<file path="src/rtl/seq_pattern_gen_if.sv">
// Handshake/data bundle between a pattern source and seq_pattern_gen.
// master drives the request side; slave (the generator) drives the serial stream and status.
interface seq_pattern_gen_if #(
  parameter int WIDTH = 16,
  parameter int LEN_W = 5,
  parameter int CNT_W = 8
);
  logic             start;
  logic [WIDTH-1:0] pattern;
  logic [LEN_W-1:0] len;
  logic [3:0]       rpt;
  logic             X;
  logic             x_valid;
  logic             busy;
  logic             done;
  logic [CNT_W-1:0] exp_count;

  modport master (
    output start, pattern, len, rpt,
    input  X, x_valid, busy, done, exp_count
  );

  modport slave (
    input  start, pattern, len, rpt,
    output X, x_valid, busy, done, exp_count
  );
endinterface

</file>
<file path="src/rtl/seq_pattern_gen.sv">
// Serial test-pattern transmitter: sends a captured word MSB-first for rpt+1 passes
// and counts overlapping "101" occurrences in the emitted stream.
module seq_pattern_gen #(
  parameter int WIDTH = 16,
  parameter int LEN_W = 5,
  parameter int CNT_W = 8
) (
  input logic              clk,
  input logic              rst,
  seq_pattern_gen_if.slave bus
);
  localparam int               IDX_W   = (WIDTH > 1) ? $clog2(WIDTH) : 1;
  localparam logic [LEN_W-1:0] MAX_LEN = LEN_W'(WIDTH);
  localparam logic [CNT_W-1:0] CNT_MAX = {CNT_W{1'b1}};

  typedef enum logic [1:0] {IDLE, SHIFT, DONE} state_t;

  state_t           state;
  logic [WIDTH-1:0] pat_q;
  logic [IDX_W-1:0] last_idx_q;
  logic [IDX_W-1:0] idx;
  logic [3:0]       rpt_q;
  logic [3:0]       pass;
  logic [1:0]       recent;
  logic [2:0]       hist_now;
  logic [IDX_W-1:0] start_idx;
  logic             len_ok;

  // The two previously emitted bits plus the bit on X form the 3-bit history.
  assign hist_now  = {recent, bus.X};
  assign len_ok    = (bus.len != '0) && (bus.len <= MAX_LEN);
  assign start_idx = IDX_W'(bus.len - 1'b1);

  always_ff @(posedge clk or posedge rst) begin
    if (rst) begin
      state         <= IDLE;
      pat_q         <= '0;
      last_idx_q    <= '0;
      idx           <= '0;
      rpt_q         <= '0;
      pass          <= '0;
      recent        <= '0;
      bus.X         <= 1'b0;
      bus.x_valid   <= 1'b0;
      bus.busy      <= 1'b0;
      bus.done      <= 1'b0;
      bus.exp_count <= '0;
    end else begin
      // Count a bit once its valid cycle completes, so exp_count lags X by one edge.
      if (bus.x_valid) begin
        recent <= hist_now[1:0];
        if (hist_now == 3'b101 && bus.exp_count != CNT_MAX)
          bus.exp_count <= bus.exp_count + 1'b1;
      end

      case (state)
        IDLE: begin
          if (bus.start && len_ok) begin
            pat_q         <= bus.pattern;
            last_idx_q    <= start_idx;
            rpt_q         <= bus.rpt;
            idx           <= start_idx;
            pass          <= '0;
            recent        <= '0;
            bus.exp_count <= '0;
            bus.X         <= bus.pattern[start_idx];
            bus.x_valid   <= 1'b1;
            bus.busy      <= 1'b1;
            state         <= SHIFT;
          end
        end
        SHIFT: begin
          if (idx != '0) begin
            idx   <= idx - 1'b1;
            bus.X <= pat_q[idx - 1'b1];
          end else if (pass != rpt_q) begin
            // Wrap back to the MSB for another pass; history carries across the seam.
            pass  <= pass + 1'b1;
            idx   <= last_idx_q;
            bus.X <= pat_q[last_idx_q];
          end else begin
            bus.X       <= 1'b0;
            bus.x_valid <= 1'b0;
            bus.done    <= 1'b1;
            state       <= DONE;
          end
        end
        DONE: begin
          bus.done <= 1'b0;
          bus.busy <= 1'b0;
          state    <= IDLE;
        end
        default: state <= IDLE;
      endcase
    end
  end
endmodule

</file>
<file path="src/flat_wrapper.sv">
// flat-port wrapper written by rule: the top's interface ports become plain ports
module seq_pattern_gen_flat 
#(
  parameter int WIDTH = 16,
  parameter int LEN_W = 5,
  parameter int CNT_W = 8
)
  (clk, rst, bus_start, bus_pattern, bus_len, bus_rpt, bus_X, bus_x_valid, bus_busy, bus_done, bus_exp_count);
  seq_pattern_gen_if #(.WIDTH(WIDTH), .LEN_W(LEN_W), .CNT_W(CNT_W)) bus_i ();
  input logic clk;
  input logic rst;
  input wire logic [$bits(bus_i.start)-1:0] bus_start;
  input wire logic [$bits(bus_i.pattern)-1:0] bus_pattern;
  input wire logic [$bits(bus_i.len)-1:0] bus_len;
  input wire logic [$bits(bus_i.rpt)-1:0] bus_rpt;
  output wire logic [$bits(bus_i.X)-1:0] bus_X;
  output wire logic [$bits(bus_i.x_valid)-1:0] bus_x_valid;
  output wire logic [$bits(bus_i.busy)-1:0] bus_busy;
  output wire logic [$bits(bus_i.done)-1:0] bus_done;
  output wire logic [$bits(bus_i.exp_count)-1:0] bus_exp_count;
  assign bus_i.start = bus_start;
  assign bus_i.pattern = bus_pattern;
  assign bus_i.len = bus_len;
  assign bus_i.rpt = bus_rpt;
  assign bus_X = bus_i.X;
  assign bus_x_valid = bus_i.x_valid;
  assign bus_busy = bus_i.busy;
  assign bus_done = bus_i.done;
  assign bus_exp_count = bus_i.exp_count;
  seq_pattern_gen #(.WIDTH(WIDTH), .LEN_W(LEN_W), .CNT_W(CNT_W)) u_core (.clk(clk), .rst(rst), .bus(bus_i));
endmodule
</file>
<file path="config.mk">
export PLATFORM = ihp-sg13g2
export DESIGN_NAME = seq_pattern_gen_flat
export DESIGN_NICKNAME = d
export VERILOG_FILES = /design/src/rtl/seq_pattern_gen_if.sv /design/src/rtl/seq_pattern_gen.sv /design/src/flat_wrapper.sv
export SDC_FILE = /design/constraint.sdc
export NUM_CORES = 1
export LEC_CHECK = 0
export ABC_AREA = 1
export ABC_CLOCK_PERIOD_IN_PS = 1200
export BUFFER_PORTS_ARGS = -buffer_cell sg13g2_buf_1
export CORE_UTILIZATION = 35
export CTS_CLUSTER_DIAMETER = 150
export DETAILED_ROUTE_END_ITERATION = 10
export PLACE_DENSITY_LB_ADDON = 0.12
export SLEW_MARGIN = 20
export SYNTH_ARGS = -nofsm -noshare
export SYNTH_HDL_FRONTEND = slang
export SYNTH_SLANG_ARGS = --single-unit
</file>
<file path="constraint.sdc">
create_clock -name clk -period 1.2 [get_ports clk]
set_clock_uncertainty 0.1 [all_clocks]
set_input_delay 0.12 -clock clk [delete_from_list [all_inputs] [get_ports clk]]
set_output_delay 0.12 -clock clk [all_outputs]
set_load 0.1 [all_outputs]
</file>
<file path="ihp-sg13g2_excerpts/config.mk">
# Excerpt of ihp-sg13g2/config.mk
# The design's config.mk overrides what is set with ?=.
export DONT_USE_CELLS += \
sg13g2_lgcp_1 \
sg13g2_sighold \
sg13g2_slgcp_1 \
sg13g2_dfrbp_2
export IO_PLACER_V ?= Metal2
export IO_PLACER_H ?= Metal3
export MIN_ROUTING_LAYER    ?= Metal2
export MAX_ROUTING_LAYER    ?= Metal5
</file>
<file path="ihp-sg13g2_excerpts/tech.lef">
# Excerpt of ihp-sg13g2/lef/sg13g2_tech.lef
LAYER Metal1
  TYPE ROUTING ;
  DIRECTION HORIZONTAL ;
  PITCH 0.42 ;
  WIDTH 0.16 ;
END Metal1
LAYER Metal2
  TYPE ROUTING ;
  DIRECTION VERTICAL ;
  PITCH 0.48 ;
  WIDTH 0.20 ;
END Metal2
LAYER Metal3
  TYPE ROUTING ;
  DIRECTION HORIZONTAL ;
  PITCH 0.42 ;
  WIDTH 0.20 ;
END Metal3
LAYER Metal4
  TYPE ROUTING ;
  DIRECTION VERTICAL ;
  PITCH 0.48 ;
  WIDTH 0.20 ;
END Metal4
LAYER Metal5
  TYPE ROUTING ;
  DIRECTION HORIZONTAL ;
  PITCH 0.42 ;
  WIDTH 0.20 ;
END Metal5
# Excerpt of ihp-sg13g2/lef/sg13g2_stdcell.lef
SITE CoreSite
  CLASS CORE ;
  SIZE 0.48 BY 3.78 ;
END CoreSite
</file>
<file path="ihp-sg13g2_excerpts/setRC.tcl">
# Excerpt of ihp-sg13g2/setRC.tcl
# Resistance in kohm and capacitance in pF, per um of wire. Final timing uses extracted values instead.
set_layer_rc -layer Metal2 -resistance 2.53519E-03 -capacitance 1.69121E-04
set_layer_rc -layer Metal3 -resistance 1.54329E-03 -capacitance 1.82832E-04
set_layer_rc -layer Metal4 -resistance 6.31424E-04 -capacitance 1.66454E-04
set_layer_rc -layer Metal5 -resistance 6.84051E-04 -capacitance 8.57431E-05
set_wire_rc -signal -resistance 2.07259E-03 -capacitance 1.73072E-04
set_wire_rc -clock -resistance 2.48603E-03 -capacitance 1.44812E-04
</file>
<file path="ihp-sg13g2_excerpts/cells.lib">
/* An excerpt, not the whole library; the values are those that the flow read. It holds, for a
   selection of cell families, the type with the most total area after synthesis (run 1). Some cells
   of the worst setup path after layout (run 1) are included. Some of that path's arcs have their
   delay table, with only the index points near the path's slews and loads. Of an arc's conditions,
   only those that set its delay on the path are kept. Further tables are examples, with their first
   few index points only. Other cells, attributes and tables are omitted. */
/* ihp-sg13g2/lib/sg13g2_stdcell_typ_1p20V_25C.lib */
library (sg13g2_stdcell_typ_1p20V_25C) {
  delay_model : table_lookup;
  capacitive_load_unit (1,pf);
  leakage_power_unit : "1pW";
  time_unit : "1ns";
  voltage_unit : "1V";
  nom_temperature : 25;
  nom_voltage : 1.2;
  operating_conditions (sg13g2_stdcell_typ_1p20V_25C) {
    process : 1;
    temperature : 25;
    voltage : 1.2;
  }
  power_lut_template (POWER_7x7ds1) {
    variable_1 : input_transition_time;
    variable_2 : total_output_net_capacitance;
  }
  lu_table_template (TIMING_DELAY_7x7ds1) {
    variable_1 : input_net_transition;
    variable_2 : total_output_net_capacitance;
  }
  power_lut_template (passive_POWER_7x1ds1) {
    variable_1 : input_transition_time;
  }
  cell (sg13g2_buf_2) {
    area : 9.072;
    pin (X) {
      direction : "output";
      function : "A";
      timing () {
        related_pin : "A";
        timing_sense : positive_unate;
        timing_type : combinational;
        cell_fall (TIMING_DELAY_7x7ds1) {
          index_1 ("0.0186, 0.0966");
          index_2 ("0.001, 0.0468");
          values ( \
            "0.0610477, 0.122568", \
            "0.0973287, 0.160149" \
          );
        }
      }
    }
    pin (A) {
      direction : "input";
      capacitance : 0.00261926;
    }
  }
  cell (sg13g2_dfrbpq_1) {
    area : 48.9888;
    cell_leakage_power : 510.516;
    pin (Q) {
      direction : "output";
      function : "IQ";
    }
    pin (CLK) {
      direction : "input";
      capacitance : 0.00276968;
      internal_power () {
        rise_power (passive_POWER_7x1ds1) {
          index_1 ("0.0186, 0.0966");
          values ( \
            "0.0110468, 0.0106605" \
          );
        }
      }
    }
    pin (D) {
      direction : "input";
      capacitance : 0.00141962;
    }
    pin (RESET_B) {
      direction : "input";
      capacitance : 0.00508666;
    }
    ff (IQ,IQN) {
      clear : "RESET_B'";
      clocked_on : "CLK";
      next_state : "D";
    }
  }
  cell (sg13g2_dfrbpq_2) {
    area : 50.8032;
    pin (Q) {
      direction : "output";
      function : "IQ";
      timing () {
        related_pin : "CLK";
        timing_sense : non_unate;
        timing_type : rising_edge;
        cell_fall (TIMING_DELAY_7x7ds1) {
          index_1 ("0.0186, 0.0966");
          index_2 ("0.001, 0.0468");
          values ( \
            "0.166796, 0.229169", \
            "0.204373, 0.266674" \
          );
        }
      }
    }
    pin (CLK) {
      direction : "input";
      capacitance : 0.00277906;
    }
    pin (D) {
      direction : "input";
      capacitance : 0.00142328;
    }
    pin (RESET_B) {
      direction : "input";
      capacitance : 0.00513072;
    }
    ff (IQ,IQN) {
      clear : "RESET_B'";
      clocked_on : "CLK";
      next_state : "D";
    }
  }
  cell (sg13g2_inv_2) {
    area : 7.2576;
    pin (Y) {
      direction : "output";
      function : "!(A)";
      timing () {
        related_pin : "A";
        timing_sense : negative_unate;
        timing_type : combinational;
        cell_fall (TIMING_DELAY_7x7ds1) {
          index_1 ("0.0966, 0.174");
          index_2 ("0.001, 0.0468");
          values ( \
            "0.0342181, 0.117249", \
            "0.0429622, 0.15119" \
          );
        }
      }
    }
    pin (A) {
      direction : "input";
      capacitance : 0.00567488;
    }
  }
  cell (sg13g2_nand2_1) {
    area : 7.2576;
    cell_leakage_power : 81.2456;
    pin (Y) {
      direction : "output";
      function : "!(A*B)";
      internal_power () {
        related_pin : "B";
        rise_power (POWER_7x7ds1) {
          index_1 ("0.0186, 0.0966, 0.174");
          index_2 ("0.001, 0.0234");
          values ( \
            "0.00191815, 0.00206323", \
            "0.00176814, 0.00192937", \
            "0.00188254, 0.00186873" \
          );
        }
      }
    }
    pin (A) {
      direction : "input";
      capacitance : 0.00288593;
    }
    pin (B) {
      direction : "input";
      capacitance : 0.00297812;
    }
  }
  cell (sg13g2_nand3_1) {
    area : 9.072;
    pin (Y) {
      direction : "output";
      function : "!(A*B*C)";
      timing () {
        related_pin : "A";
        timing_sense : negative_unate;
        timing_type : combinational;
        cell_rise (TIMING_DELAY_7x7ds1) {
          index_1 ("0.0186, 0.0966");
          index_2 ("0.001, 0.0234, 0.039");
          values ( \
            "0.0256186, 0.0893872, 0.132626", \
            "0.0492942, 0.132368, 0.176997" \
          );
        }
      }
    }
    pin (A) {
      direction : "input";
      capacitance : 0.00287977;
    }
    pin (B) {
      direction : "input";
      capacitance : 0.00300949;
    }
    pin (C) {
      direction : "input";
      capacitance : 0.00297917;
    }
  }
  cell (sg13g2_nor2_2) {
    area : 10.8864;
    pin (Y) {
      direction : "output";
      function : "!(A+B)";
      timing () {
        related_pin : "A";
        timing_sense : negative_unate;
        timing_type : combinational;
        cell_fall (TIMING_DELAY_7x7ds1) {
          index_1 ("0.0186, 0.0966");
          index_2 ("0.001, 0.0234");
          values ( \
            "0.0236448, 0.0508169", \
            "0.0488899, 0.091966" \
          );
        }
      }
    }
    pin (A) {
      direction : "input";
      capacitance : 0.00580332;
    }
    pin (B) {
      direction : "input";
      capacitance : 0.00560432;
    }
  }
  cell (sg13g2_o21ai_1) {
    area : 9.072;
    cell_leakage_power : 126.64;
    pin (Y) {
      direction : "output";
      function : "!((A1+A2)*B1)";
      timing () {
        related_pin : "B1";
        timing_sense : negative_unate;
        timing_type : combinational;
        when : "(!A1 * A2)";
        cell_fall (TIMING_DELAY_7x7ds1) {
          index_1 ("0.0186, 0.0966, 0.174");
          index_2 ("0.001, 0.0234");
          values ( \
            "0.0305325, 0.125421", \
            "0.0513187, 0.164905", \
            "0.0623565, 0.198658" \
          );
        }
      }
    }
    pin (A1) {
      direction : "input";
      capacitance : 0.00337155;
    }
    pin (A2) {
      direction : "input";
      capacitance : 0.0033406;
    }
    pin (B1) {
      direction : "input";
      capacitance : 0.00320963;
    }
  }
}
</file>
# Cells and area after synthesis (run 1), for the excerpt's cell types
# synth_cell_usage
lib_cell,count,area_um2
dfrbpq_1,48,2351.5
nand2_1,78,566.1
o21ai_1,37,335.7
nand3_1,29,263.1
nor2_2,5,54.4
inv_2,1,7.3
other types (19),148,1378.9
total,346,4956.9

# Worst setup path after layout (run 1), arc by arc
# Extracted parasitics: loads include the wires, and delays are computed at the effective capacitance, not at the whole load.
# layout_launch
kind,register -> register
launch_clock_arrival_ns,0.2338
# layout_path_arcs
lib_cell,arc,edges,wire_delay_in_ns,input_slew_ns,load_pF,arc_delay_ns,out_arrival_ns
dfrbpq_2,CLK -> Q,rise -> fall,0.0000,0.0504,0.0134,0.1990,0.4328
nor2_2,A -> Y,fall -> rise,0.0001,0.0337,0.0148,0.0860,0.5189
nand3_1,A -> Y,rise -> fall,0.0002,0.0779,0.0121,0.1350,0.6540
nor2_2,B -> Y,fall -> rise,0.0002,0.1250,0.0175,0.1202,0.7745
inv_2,A -> Y,rise -> fall,0.0002,0.1027,0.0097,0.0510,0.8257
nor2_2,B -> Y,fall -> rise,0.0001,0.0340,0.0104,0.0649,0.8906
nor2_2,A -> Y,rise -> fall,0.0001,0.0606,0.0166,0.0621,0.9528
buf_2,A -> X,fall -> fall,0.0002,0.0433,0.0182,0.0957,1.0486
nand3_1,A -> Y,fall -> rise,0.0002,0.0402,0.0052,0.0451,1.0939
o21ai_1,B1 -> Y,rise -> fall,0.0001,0.0484,0.0069,0.0652,1.1591
# layout_path_end
arrival_time_ns,1.1593
required_ns,1.2143
setup_slack_ns,0.0550

==> results of run 1 <==
[cells by family after synthesis]
group,after synthesis
simple gates,166
compound gates,60
buf+inv,55
flops,48
mux,9
xor+xnor,8
[metal layers]
metal	share of wire [%]	wire length (um)	track usage, %	up-vias
Metal5	0	0	0	-
Metal4	0.61	64	0	0
Metal3	43	4517	9.449	24
Metal2	56	5847	15.88	1126
Metal1	-	-	-	1430
[registers in the layout (all words and copies together), names as in the netlist]
| register | count |
|---|---|
| u_core.bus.exp_count | 8 |
| u_core.last_idx_q | 4 |
| u_core.bus.x_valid | 1 |
| u_core.state | 2 |
| u_core.pass | 4 |
| u_core.bus.done | 1 |
| u_core.bus.busy | 1 |
| u_core.recent | 2 |
| u_core.rpt_q | 4 |
| u_core.pat_q | 16 |
| u_core.bus.X | 1 |
| u_core.idx | 4 |
[worst max-delay path by stage]
stage                                        endpoint
floorplan           u_core.bus.exp_count[5]$_DFF_PP0_
global placement            u_core.idx[1]$_DFFE_PP0P_
detailed placement          u_core.idx[1]$_DFFE_PP0P_
CTS                         u_core.idx[1]$_DFFE_PP0P_
global route                u_core.idx[1]$_DFFE_PP0P_
finish                      u_core.idx[1]$_DFFE_PP0P_
[synth_stat cells]
| library cell | instances |
|---|---|
| a22oi_1 | 1 |
| dfrbpq_1 | 48 |
| nor4_1 | 1 |
| buf_16 | 1 |
| nand2_1 | 78 |
| and2_1 | 2 |
| nand2_2 | 2 |
| o21ai_1 | 37 |
| mux2_2 | 5 |
| nor2_1 | 27 |
| mux2_1 | 4 |
| xor2_1 | 2 |
| nor2b_1 | 9 |
| buf_8 | 5 |
| nand3_1 | 29 |
| inv_2 | 1 |
| nand2b_1 | 1 |
| nor3_1 | 10 |
| a21oi_1 | 22 |
| inv_1 | 46 |
| nor2_2 | 5 |
| xnor2_1 | 6 |
| buf_1 | 2 |
| nand4_1 | 1 |
| and3_1 | 1 |
[worst register-to-register path, stage delays in order, from the launching register on]
cell,delay [ps]
dfrbpq_2,200
nor2_2,90
nand3_1,140
nor2_2,120
inv_2,50
nor2_2,60
nor2_2,60
buf_2,100
nand3_1,50
o21ai_1,70
[through the flow]
stage / TNS (ps) / hold slack, ps / cell area [um^2] / instances
3_5_place_dp: -2210 / 188.6 / 5641 / 439
2_1_floorplan: 0 / 134.1 / 4999 / 346
3_3_place_gp: -741.5 / 184.4 / 5641 / 439
4_1_cts: 0 / 2.781 / 6109 / 473
5_1_grt: -102.7 / 1.257 / 6256 / 484
6_report: 0 / 9.714 / 6256 / 484
[repair_timing]
item                                   in CTS  in global routing
pin swaps                                   6                 15
hold buffers                               16                  1
setup endpoints to repair                   4                 36
gates resized for setup                     4                 14
setup buffers                               2                 11
endpoints found under the hold margin      16                  1
[power by group through the flow]
stage	combinational [mW]	sequential (mW)	clock, mW
6_report	2.98	3.59	0.695
3_3_place_gp	2.80	3.60	0
2_1_floorplan	1.53	4.02	0
4_1_cts	2.89	3.58	0.719
5_1_grt	3.29	3.66	0.779
3_5_place_dp	2.80	3.60	0
[cell type report]
cell class / instances / area [um^2]
Clock buffer: 16 / 181.4
Inverter: 47 / 266.7
Fill cell: 885 / 7637
Multi-Input combinational cell: 243 / 2234
Sequential cell: 48 / 2379
Timing Repair Buffer: 130 / 1196
==> results_dict.tcl, run 1 <==
set metrics [dict create \
    status "completed" \
    synth_top_cell_area_share_pct 47.44 \
    critPathLaunchType "flop" \
    wl_per_cell_um 21.55 \
    synth_area_leaders "dfrbpq_1, nand2_1, o21ai_1, nand3_1, inv_1" \
    drt-initial-drc-count 122 \
    reg2reg_slack_ps 60 \
    tapCellCount 0 \
    dp_hpwl_mm 8.230 \
    crit_slowest_cell "dfrbpq_2" \
    maxCapViolCount 0 \
    grt_max_degree 9 \
    seqPwrFrac_pct 49.4 \
    cts_root_buf "buf_4" \
    fin_crit_ps 1145 \
    rows 31 \
    synth_area_um2 4957 \
    cp.arrival_ps 1160 \
    endpoint_kind "flop" \
    p_per_area_nw_per_um2 1160 \
    clk_latency_ps 230 \
    htreeDepth 3 \
    cts.sinks 48 \
    grt_pass1_wl_mm 16.56 \
    path_depth 9 \
    drc 0 \
    worstMarginPinSlew_ps 425.0 \
    drive_above_1_share_pct 16.12 \
    grt.total_usage_pct 6.141 \
    critPathKind "flop to flop" \
    finalSetupViolations 0 \
    synth_comb_area_leader "simple AND/OR/NAND/NOR gates" \
    yosysWarnings 1 \
    pre_cts_ws_ps -96.36 \
    grt_pass1_vias 2679 \
    relSlewSlack_pct 83.05 \
    yosys.area_share.simple_pct 26.94 \
    clock_path_buffers 2 \
    synth_area_leader_cell "dfrbpq_1" \
    path_common_cell "nor2_2" \
    syn-mean-instance-area_um2 14.33 \
    initial_core_util_pct 35.68 \
    ios 40 \
    critPathMaxStageDelay_ps 200 \
    synthesis.nets 374 \
    p_total_mw 7.257 \
    utilization_pct 45.03 \
    grt_overflow_total 0 \
    numCtsBuffers 9 \
    p_int_mw 4.700 \
    dr.pass1.iters 4 \
    vias 2580 \
    nNetsFinal 507 \
    numPortBuffers 39 \
    netlist_instances 346 \
    finalHoldViolations 0 \
    seq_area_frac_synth_pct 47.44 \
    slew_violations 0 \
    hold_start "bus_pattern[0]" \
    power.switching_mw 2.557 \
    antenna_found_initial 0 \
    timing.rr.start "u_core.idx[0]$_DFFE_PP0P_" \
    dieArea_um2 23720 \
    path_cells "nor2_2 > nand3_1 > nor2_2 > inv_2 > nor2_2 > nor2_2 > buf_2 > nand3_1 > o21ai_1" \
    final_cell_mix "buf_1, nand2_1, inv_1" \
    path_max_fanout 4 \
    area_growth_pct 26.21 \
    cts_tree "done" \
    reg2reg_to "u_core.idx[1]$_DFFE_PP0P_" \
    ys_types 25 \
    synth_compound_area_share_pct 11.02 \
    final_common_cell "buf_1" \
    drv_fanout 0 \
    rsz0062_at_grt "yes" \
    reg2regPathDepth 9 \
    max_freq_mhz 873.4 \
    cp_data_required_time_ps 1210 \
    timing.final.crit_share_pct 95.42 \
    core_um2 13890 \
    cp-startpoint "u_core.idx[0]$_DFFE_PP0P_" \
    vias_per_cell 5.331 \
    gp_congestion 0.4854 \
    p_leak_nw 504.4 \
    ys_ff_latch 48 \
    switching_share_pct 35.23 \
    wirelength_mm 10.43 \
    synth_mux_area_share_pct 3.477 \
    hold_path.class "primary input to flop" \
    detail-route-antenna-nets 0 \
    fp.dieW_um 154.0 \
    synth_xor_area_share_pct 2.343 \
    cp_top_family "simple AND/OR/NAND/NOR gates" \
    layout_setup_ws_ps 55.01 \
    holdPathEnd "u_core.pat_q[0]$_DFFE_PP0P_" \
    n_antenna_cell 0 \
    comb_power_share_pct 41.0 \
    holdPathStages 3 \
    path_buf_inv 2 \
    die_height_um 154.0 \
    ir_drop_v 0.02207 \
    cts.clk_slew.worst_paths_ps 50 \
    pwr-share-clk_pct 9.6 \
]
Power figures use the tool's default switching activity.
==> inputs of run 2 (changes only) <==
--- a/config.mk
+++ b/config.mk
@@ -11,6 +11,7 @@
 export CORE_UTILIZATION = 35
 export CTS_CLUSTER_DIAMETER = 150
 export DETAILED_ROUTE_END_ITERATION = 10
+export HOLD_SLACK_MARGIN = 0.12
 export PLACE_DENSITY_LB_ADDON = 0.12
 export SLEW_MARGIN = 20
 export SYNTH_ARGS = -nofsm -noshare
==> results_dict.tcl, run 2 (synthesis gave the netlist of run 1 again) <==
set metrics [dict create \
    design_area_um2 6320 \
    die_height_um 154.0 \
    gp_congestion 0.4854 \
    fp.dieW_um 154.0 \
    rows 31 \
    numCtsBuffers 9 \
    final_common_cell "buf_1" \
    finalHoldViolations 0 \
    ios 40 \
    htreeDepth 3 \
    cts_root_buf "buf_4" \
    drive_above_1_share_pct 15.78 \
    core_um2 13890 \
    cts.sinks 48 \
    p_per_area_nw_per_um2 1148 \
    n_antenna_cell 0 \
    vias_per_cell 5.330 \
    antenna_found_initial 0 \
    critPathLaunchType "flop" \
    wirelength_mm 10.46 \
    dr.pass1.iters 4 \
    max_freq_mhz 870.9 \
    detail-route-antenna-nets 0 \
    utilization_pct 45.49 \
    relSlewSlack_pct 83.04 \
    cp.arrival_ps 1160 \
    drt-initial-drc-count 108 \
    grt_pass1_wl_mm 16.68 \
    crit_slowest_cell "dfrbpq_2" \
    endpoint_kind "flop" \
    clock_path_buffers 2 \
    grt_overflow_total 0 \
    drc 0 \
    p_int_mw 4.706 \
    nNetsFinal 511 \
    cp_data_required_time_ps 1210 \
    dpl_cell_area_um2 5641 \
    fin_crit_ps 1148 \
    path_max_fanout 4 \
    largest-register "u_core.pat_q" \
    dp_hpwl_mm 8.230 \
    tapCellCount 0 \
    comb_power_share_pct 41.1 \
    critPathKind "flop to flop" \
    status "completed" \
    power.switching_mw 2.547 \
    switching_share_pct 35.12 \
    finalSetupTns_ps 0 \
    worstMarginPinSlew_ps 425.2 \
    cts.clk_slew.worst_paths_ps 50 \
    initial_core_util_pct 35.68 \
    reg2reg_slack_ps 50 \
    maxCapViolCount 0 \
    cts_tree "done" \
    largest_register_ffs 16 \
    timing.final.crit_share_pct 95.68 \
    final_cell_mix "buf_1, nand2_1, inv_1" \
    seqPwrFrac_pct 49.4 \
    area_growth_pct 27.49 \
    slew_violations 0 \
    path_cells "nor2_2 > nand3_1 > nor2_2 > inv_2 > nor2_2 > nor2_2 > buf_2 > nand3_1 > o21ai_1" \
    clk_latency_ps 230 \
    ir_drop_v 0.02211 \
    top_regs "u_core.pat_q (16), u_core.bus.exp_count (8)" \
    wl_per_cell_um 21.43 \
    fillers 876 \
    dieArea_um2 23720 \
    vias 2601 \
    numPortBuffers 39 \
    rsz0062_at_grt "yes" \
    p_leak_nw 502.8 \
    drv_fanout 0 \
    grt_max_degree 9 \
    grt_pass1_vias 2703 \
    grt.total_usage_pct 6.179 \
    path_common_cell "nor2_2" \
    critPathMaxStageDelay_ps 200 \
    pwr-share-clk_pct 9.6 \
    hold_path.class "primary input to flop" \
    finalSetupViolations 0 \
]
[run 2: per-layer routing]
layer   wire length [um]  vias up  track usage [%]
Metal1                 -     1438                -
Metal2              5822     1125            15.99
Metal3              4503       38            9.493
Metal4               133        0                0
Metal5                 0        -                0
[run 2: worst max-delay path: cells and delay by family, from the launching register on]
| family | cells | cell delay (ps) |
|---|---|---|
| AOI/OAI and AO/OA | 1 | 70 |
| buffers and inverters | 2 | 150 |
| DFF | 1 | 200 |
| and+or+nand+nor | 6 | 520 |
[run 2: metrics by stage]
stage / total power [mW] / cells / hold WS [ps] / setup WS (ps)
2_1_floorplan: 5.555 / 346 / 134.1 / 2.920
4_1_cts: 7.194 / 478 / 145.8 / 0.5052
6_report: 7.254 / 488 / 145.7 / 51.81
5_1_grt: 7.736 / 488 / 156.6 / -42.33
3_5_place_dp: 6.408 / 439 / 188.6 / -96.36
3_3_place_gp: 6.395 / 439 / 184.4 / -47.90
[run 2: worst paths after layout]
path,cells past startpoint,from,to
worst max-delay path,9,u_core.idx[0]$_DFFE_PP0P_,u_core.idx[1]$_DFFE_PP0P_
worst min-delay path,4,bus_len[0],u_core.last_idx_q[0]$_DFFE_PP0P_
worst min register to register,2,u_core.pat_q[15]$_DFFE_PP0P_,u_core.pat_q[15]$_DFFE_PP0P_
min in group asynchronous,3,rst,u_core.state[1]$_DFFE_PP0P_
max in group asynchronous,5,rst,u_core.pat_q[4]$_DFFE_PP0P_
worst max register to register,9,u_core.idx[0]$_DFFE_PP0P_,u_core.idx[1]$_DFFE_PP0P_
[run 2: cell type report]
type / instances / area [um^2] / share of cell area [%]
Multi-Input combinational cell: 243 / 2234 / 35.34
Sequential cell: 48 / 2379 / 37.64
Inverter: 47 / 264.9 / 4.192
Timing Repair Buffer: 134 / 1261 / 19.95
Clock buffer: 16 / 181.4 / 2.871
[run 2: timing repair]
action	in CTS	in global routing
pin swaps	6	16
gates resized for setup	4	13
hold buffers	21	0
setup buffers	2	11
setup endpoints to repair	4	36
endpoints found under the hold margin	23	0
[run 2: power by group through the flow]
stage | logic (mW) | clock network (mW) | registers, mW
2_1_floorplan | 1.53 | 0 | 4.02
6_report | 2.98 | 0.694 | 3.58
4_1_cts | 2.90 | 0.719 | 3.58
3_5_place_dp | 2.80 | 0 | 3.60
3_3_place_gp | 2.80 | 0 | 3.60
5_1_grt | 3.30 | 0.779 | 3.66
==> inputs of run 3 (changes only) <==
--- a/config.mk
+++ b/config.mk
@@ -6,13 +6,14 @@
 export NUM_CORES = 1
 export LEC_CHECK = 0
 export ABC_AREA = 1
-export ABC_CLOCK_PERIOD_IN_PS = 1200
+export ABC_CLOCK_PERIOD_IN_PS = 1150
 export BUFFER_PORTS_ARGS = -buffer_cell sg13g2_buf_1
 export CORE_UTILIZATION = 35
 export CTS_CLUSTER_DIAMETER = 150
 export DETAILED_ROUTE_END_ITERATION = 10
 export HOLD_SLACK_MARGIN = 0.12
 export PLACE_DENSITY_LB_ADDON = 0.12
+export SKIP_LAST_GASP = 1
 export SLEW_MARGIN = 20
 export SYNTH_ARGS = -nofsm -noshare
 export SYNTH_HDL_FRONTEND = slang
==> constraint.sdc (replaced) <==
create_clock -name clk -period 1.15 [get_ports clk]
set_clock_uncertainty 0.1 [all_clocks]
set_input_delay 0.115 -clock clk [delete_from_list [all_inputs] [get_ports clk]]
set_output_delay 0.115 -clock clk [all_outputs]
set_load 0.1 [all_outputs]
==> results_dict.tcl, run 3 (synthesis gave the netlist of run 1 again) <==
set metrics [dict create \
    status "complete, but fails checks" \
    violations "negative setup slack" \
    clock_path_buffers 2 \
    nNetsFinal 532 \
    maxCapViolCount 0 \
    finalHoldViolations 0 \
    detail-route-antenna-nets 0 \
    ios 40 \
    grt_max_degree 9 \
    clk_latency_ps 240 \
    dr.pass1.iters 4 \
    wl_per_cell_um 20.69 \
    pre_cts_ws_ps -179.9 \
    fin_crit_ps 1161 \
    cts_root_buf "buf_4" \
    dieArea_um2 23720 \
    path_buf_inv 2 \
    vias 2671 \
    hold_path.class "primary input to flop" \
    rows 31 \
    drive_above_1_share_pct 18.07 \
    final_cell_mix "buf_1, nand2_1, inv_1" \
    wirelength_mm 10.53 \
    antenna_found_initial 0 \
    numPortBuffers 39 \
    cp.arrival_ps 1190 \
    core_um2 13890 \
    ir_drop_v 0.01184 \
    initial_core_util_pct 35.68 \
    cp_data_required_time_ps 1180 \
    largest_register_ffs 16 \
    largest-register "u_core.pat_q" \
    numCtsBuffers 9 \
    grt_pass1_wl_mm 17.36 \
    timing.final.crit_share_pct 101.0 \
    relSlewSlack_pct 90.82 \
    cp_top_family "simple AND/OR/NAND/NOR gates" \
    p_per_area_nw_per_um2 1183 \
    reg2reg_slack_ps -10 \
    cts.clk_slew.worst_paths_ps 50 \
    critPathKind "primary input to flop" \
    dp.cells 450 \
    n_antenna_cell 0 \
    path_max_fanout 2 \
    vias_per_cell 5.248 \
    rsz0062_at_grt "yes" \
    endpoint_kind "flop" \
    tapCellCount 0 \
    top_regs "u_core.pat_q (16), u_core.bus.exp_count (8)" \
    critPathMaxStageDelay_ps 360 \
    gp_congestion 0.4624 \
    cts_tree "done" \
    grt_overflow_total 0 \
    htreeDepth 3 \
    crit_slowest_cell "dlygate4sd3_1" \
    drc 0 \
    critPathLaunchType "primary input" \
    p_leak_nw 487.4 \
    die_height_um 154.0 \
    dp_hpwl_mm 8.086 \
    max_freq_mhz 861.0 \
    slew_violations 0 \
    fp.dieW_um 154.0 \
    drt-initial-drc-count 57 \
    drv_fanout 0 \
    worstMarginPinSlew_ps 230.1 \
    layout_setup_ws_ps -11.45 \
    grt.total_usage_pct 6.402 \
    finalSetupViolations 6 \
    utilization_pct 47.53 \
    area_growth_pct 33.20 \
    cts.sinks 48 \
    grt_pass1_vias 2851 \
    layout.cells.non_filler 509 \
    worst_hold_slack_ps 185.3 \
    p_total_mw 7.812 \
    path_common_cell "nand2_1" \
    path_cells "dlygate4sd3_1 > buf_1 > nand2_1 > nand2_1 > a21oi_1 > nand2_1 > nand3_1 > nand2_1 > nor2_1 > nand2_1 > nor2b_2 > nor2b_1" \
    final_common_cell "buf_1" \
]
==> run 3: cell types whose count changed in the layout (fill, tap and decap cells not counted), sizes merged <==
cell,previous run,this run
dlygate4sd3,21,23
buf,129,148
==> run 3: layout make-up <==
cell class                      count  area (um^2)
Clock buffer                       16        181.4
Fill cell                         877         7290
Inverter                           47        270.3
Multi-Input combinational cell    243         2253
Sequential cell                    48         2373
Timing Repair Buffer              155         1524
==> run 3: what timing repair did <==
action,4_1_cts,5_1_grt
pin swaps,9,15
endpoints found under the setup margin,9,18
hold endpoints to repair,26,0
setup buffers,14,9
hold buffers,23,0
resized for setup,11,12
==> run 3: where the power goes <==
| group | switching (mW) | total (mW) | internal [mW] |
|---|---|---|---|
| registers | 0.360 | 3.71 | 3.35 |
| logic | 1.98 | 3.34 | 1.36 |
| clock network | 0.400 | 0.757 | 0.357 |
| total | 2.74 | 7.81 | 5.07 |
==> run 3: metal layers <==
layer	wire, um	GRT usage, %	vias to the layer above
Metal2	5777	15.88	1167
Metal1	-	-	1487
Metal4	87	0	0
Metal5	0	0	-
Metal3	4665	10.36	17
==> run 3: per-stage QoR <==
| stage | cell area, um^2 | TNS [ps] |
|---|---|---|
| final | 6603 | -32.62 |
| after global routing | 6603 | -959.8 |
| after CTS | 6479 | -190.4 |
| after detailed placement | 5806 | -4889 |
| after global placement | 5806 | -4268 |
| after floorplan | 5026 | -97.75 |
==> run 3: worst register-to-register path: cells and delay by family (launching register included) <==
kind | cells | stage delay (ps)
and+or+nand+nor | 7 | 580
DFF | 1 | 200
buffers and inverters | 2 | 150
==> run 3: final timing paths <==
| path | end | cells past startpoint | startpoint |
|---|---|---|---|
| min in group asynchronous | u_core.bus.done$_DFFE_PP0P_ | 3 | rst |
| worst max-delay path | u_core.bus.X$_DFFE_PP0P_ | 12 | bus_pattern[13] |
| max in group asynchronous | u_core.last_idx_q[0]$_DFFE_PP0P_ | 5 | rst |
| worst max register to register | u_core.bus.X$_DFFE_PP0P_ | 9 | u_core.idx[1]$_DFFE_PP0P_ |
| worst min-delay path | u_core.bus.x_valid$_DFFE_PP0P_ | 6 | bus_len[4] |
| worst min register to register | u_core.pat_q[15]$_DFFE_PP0P_ | 2 | u_core.pat_q[15]$_DFFE_PP0P_ |
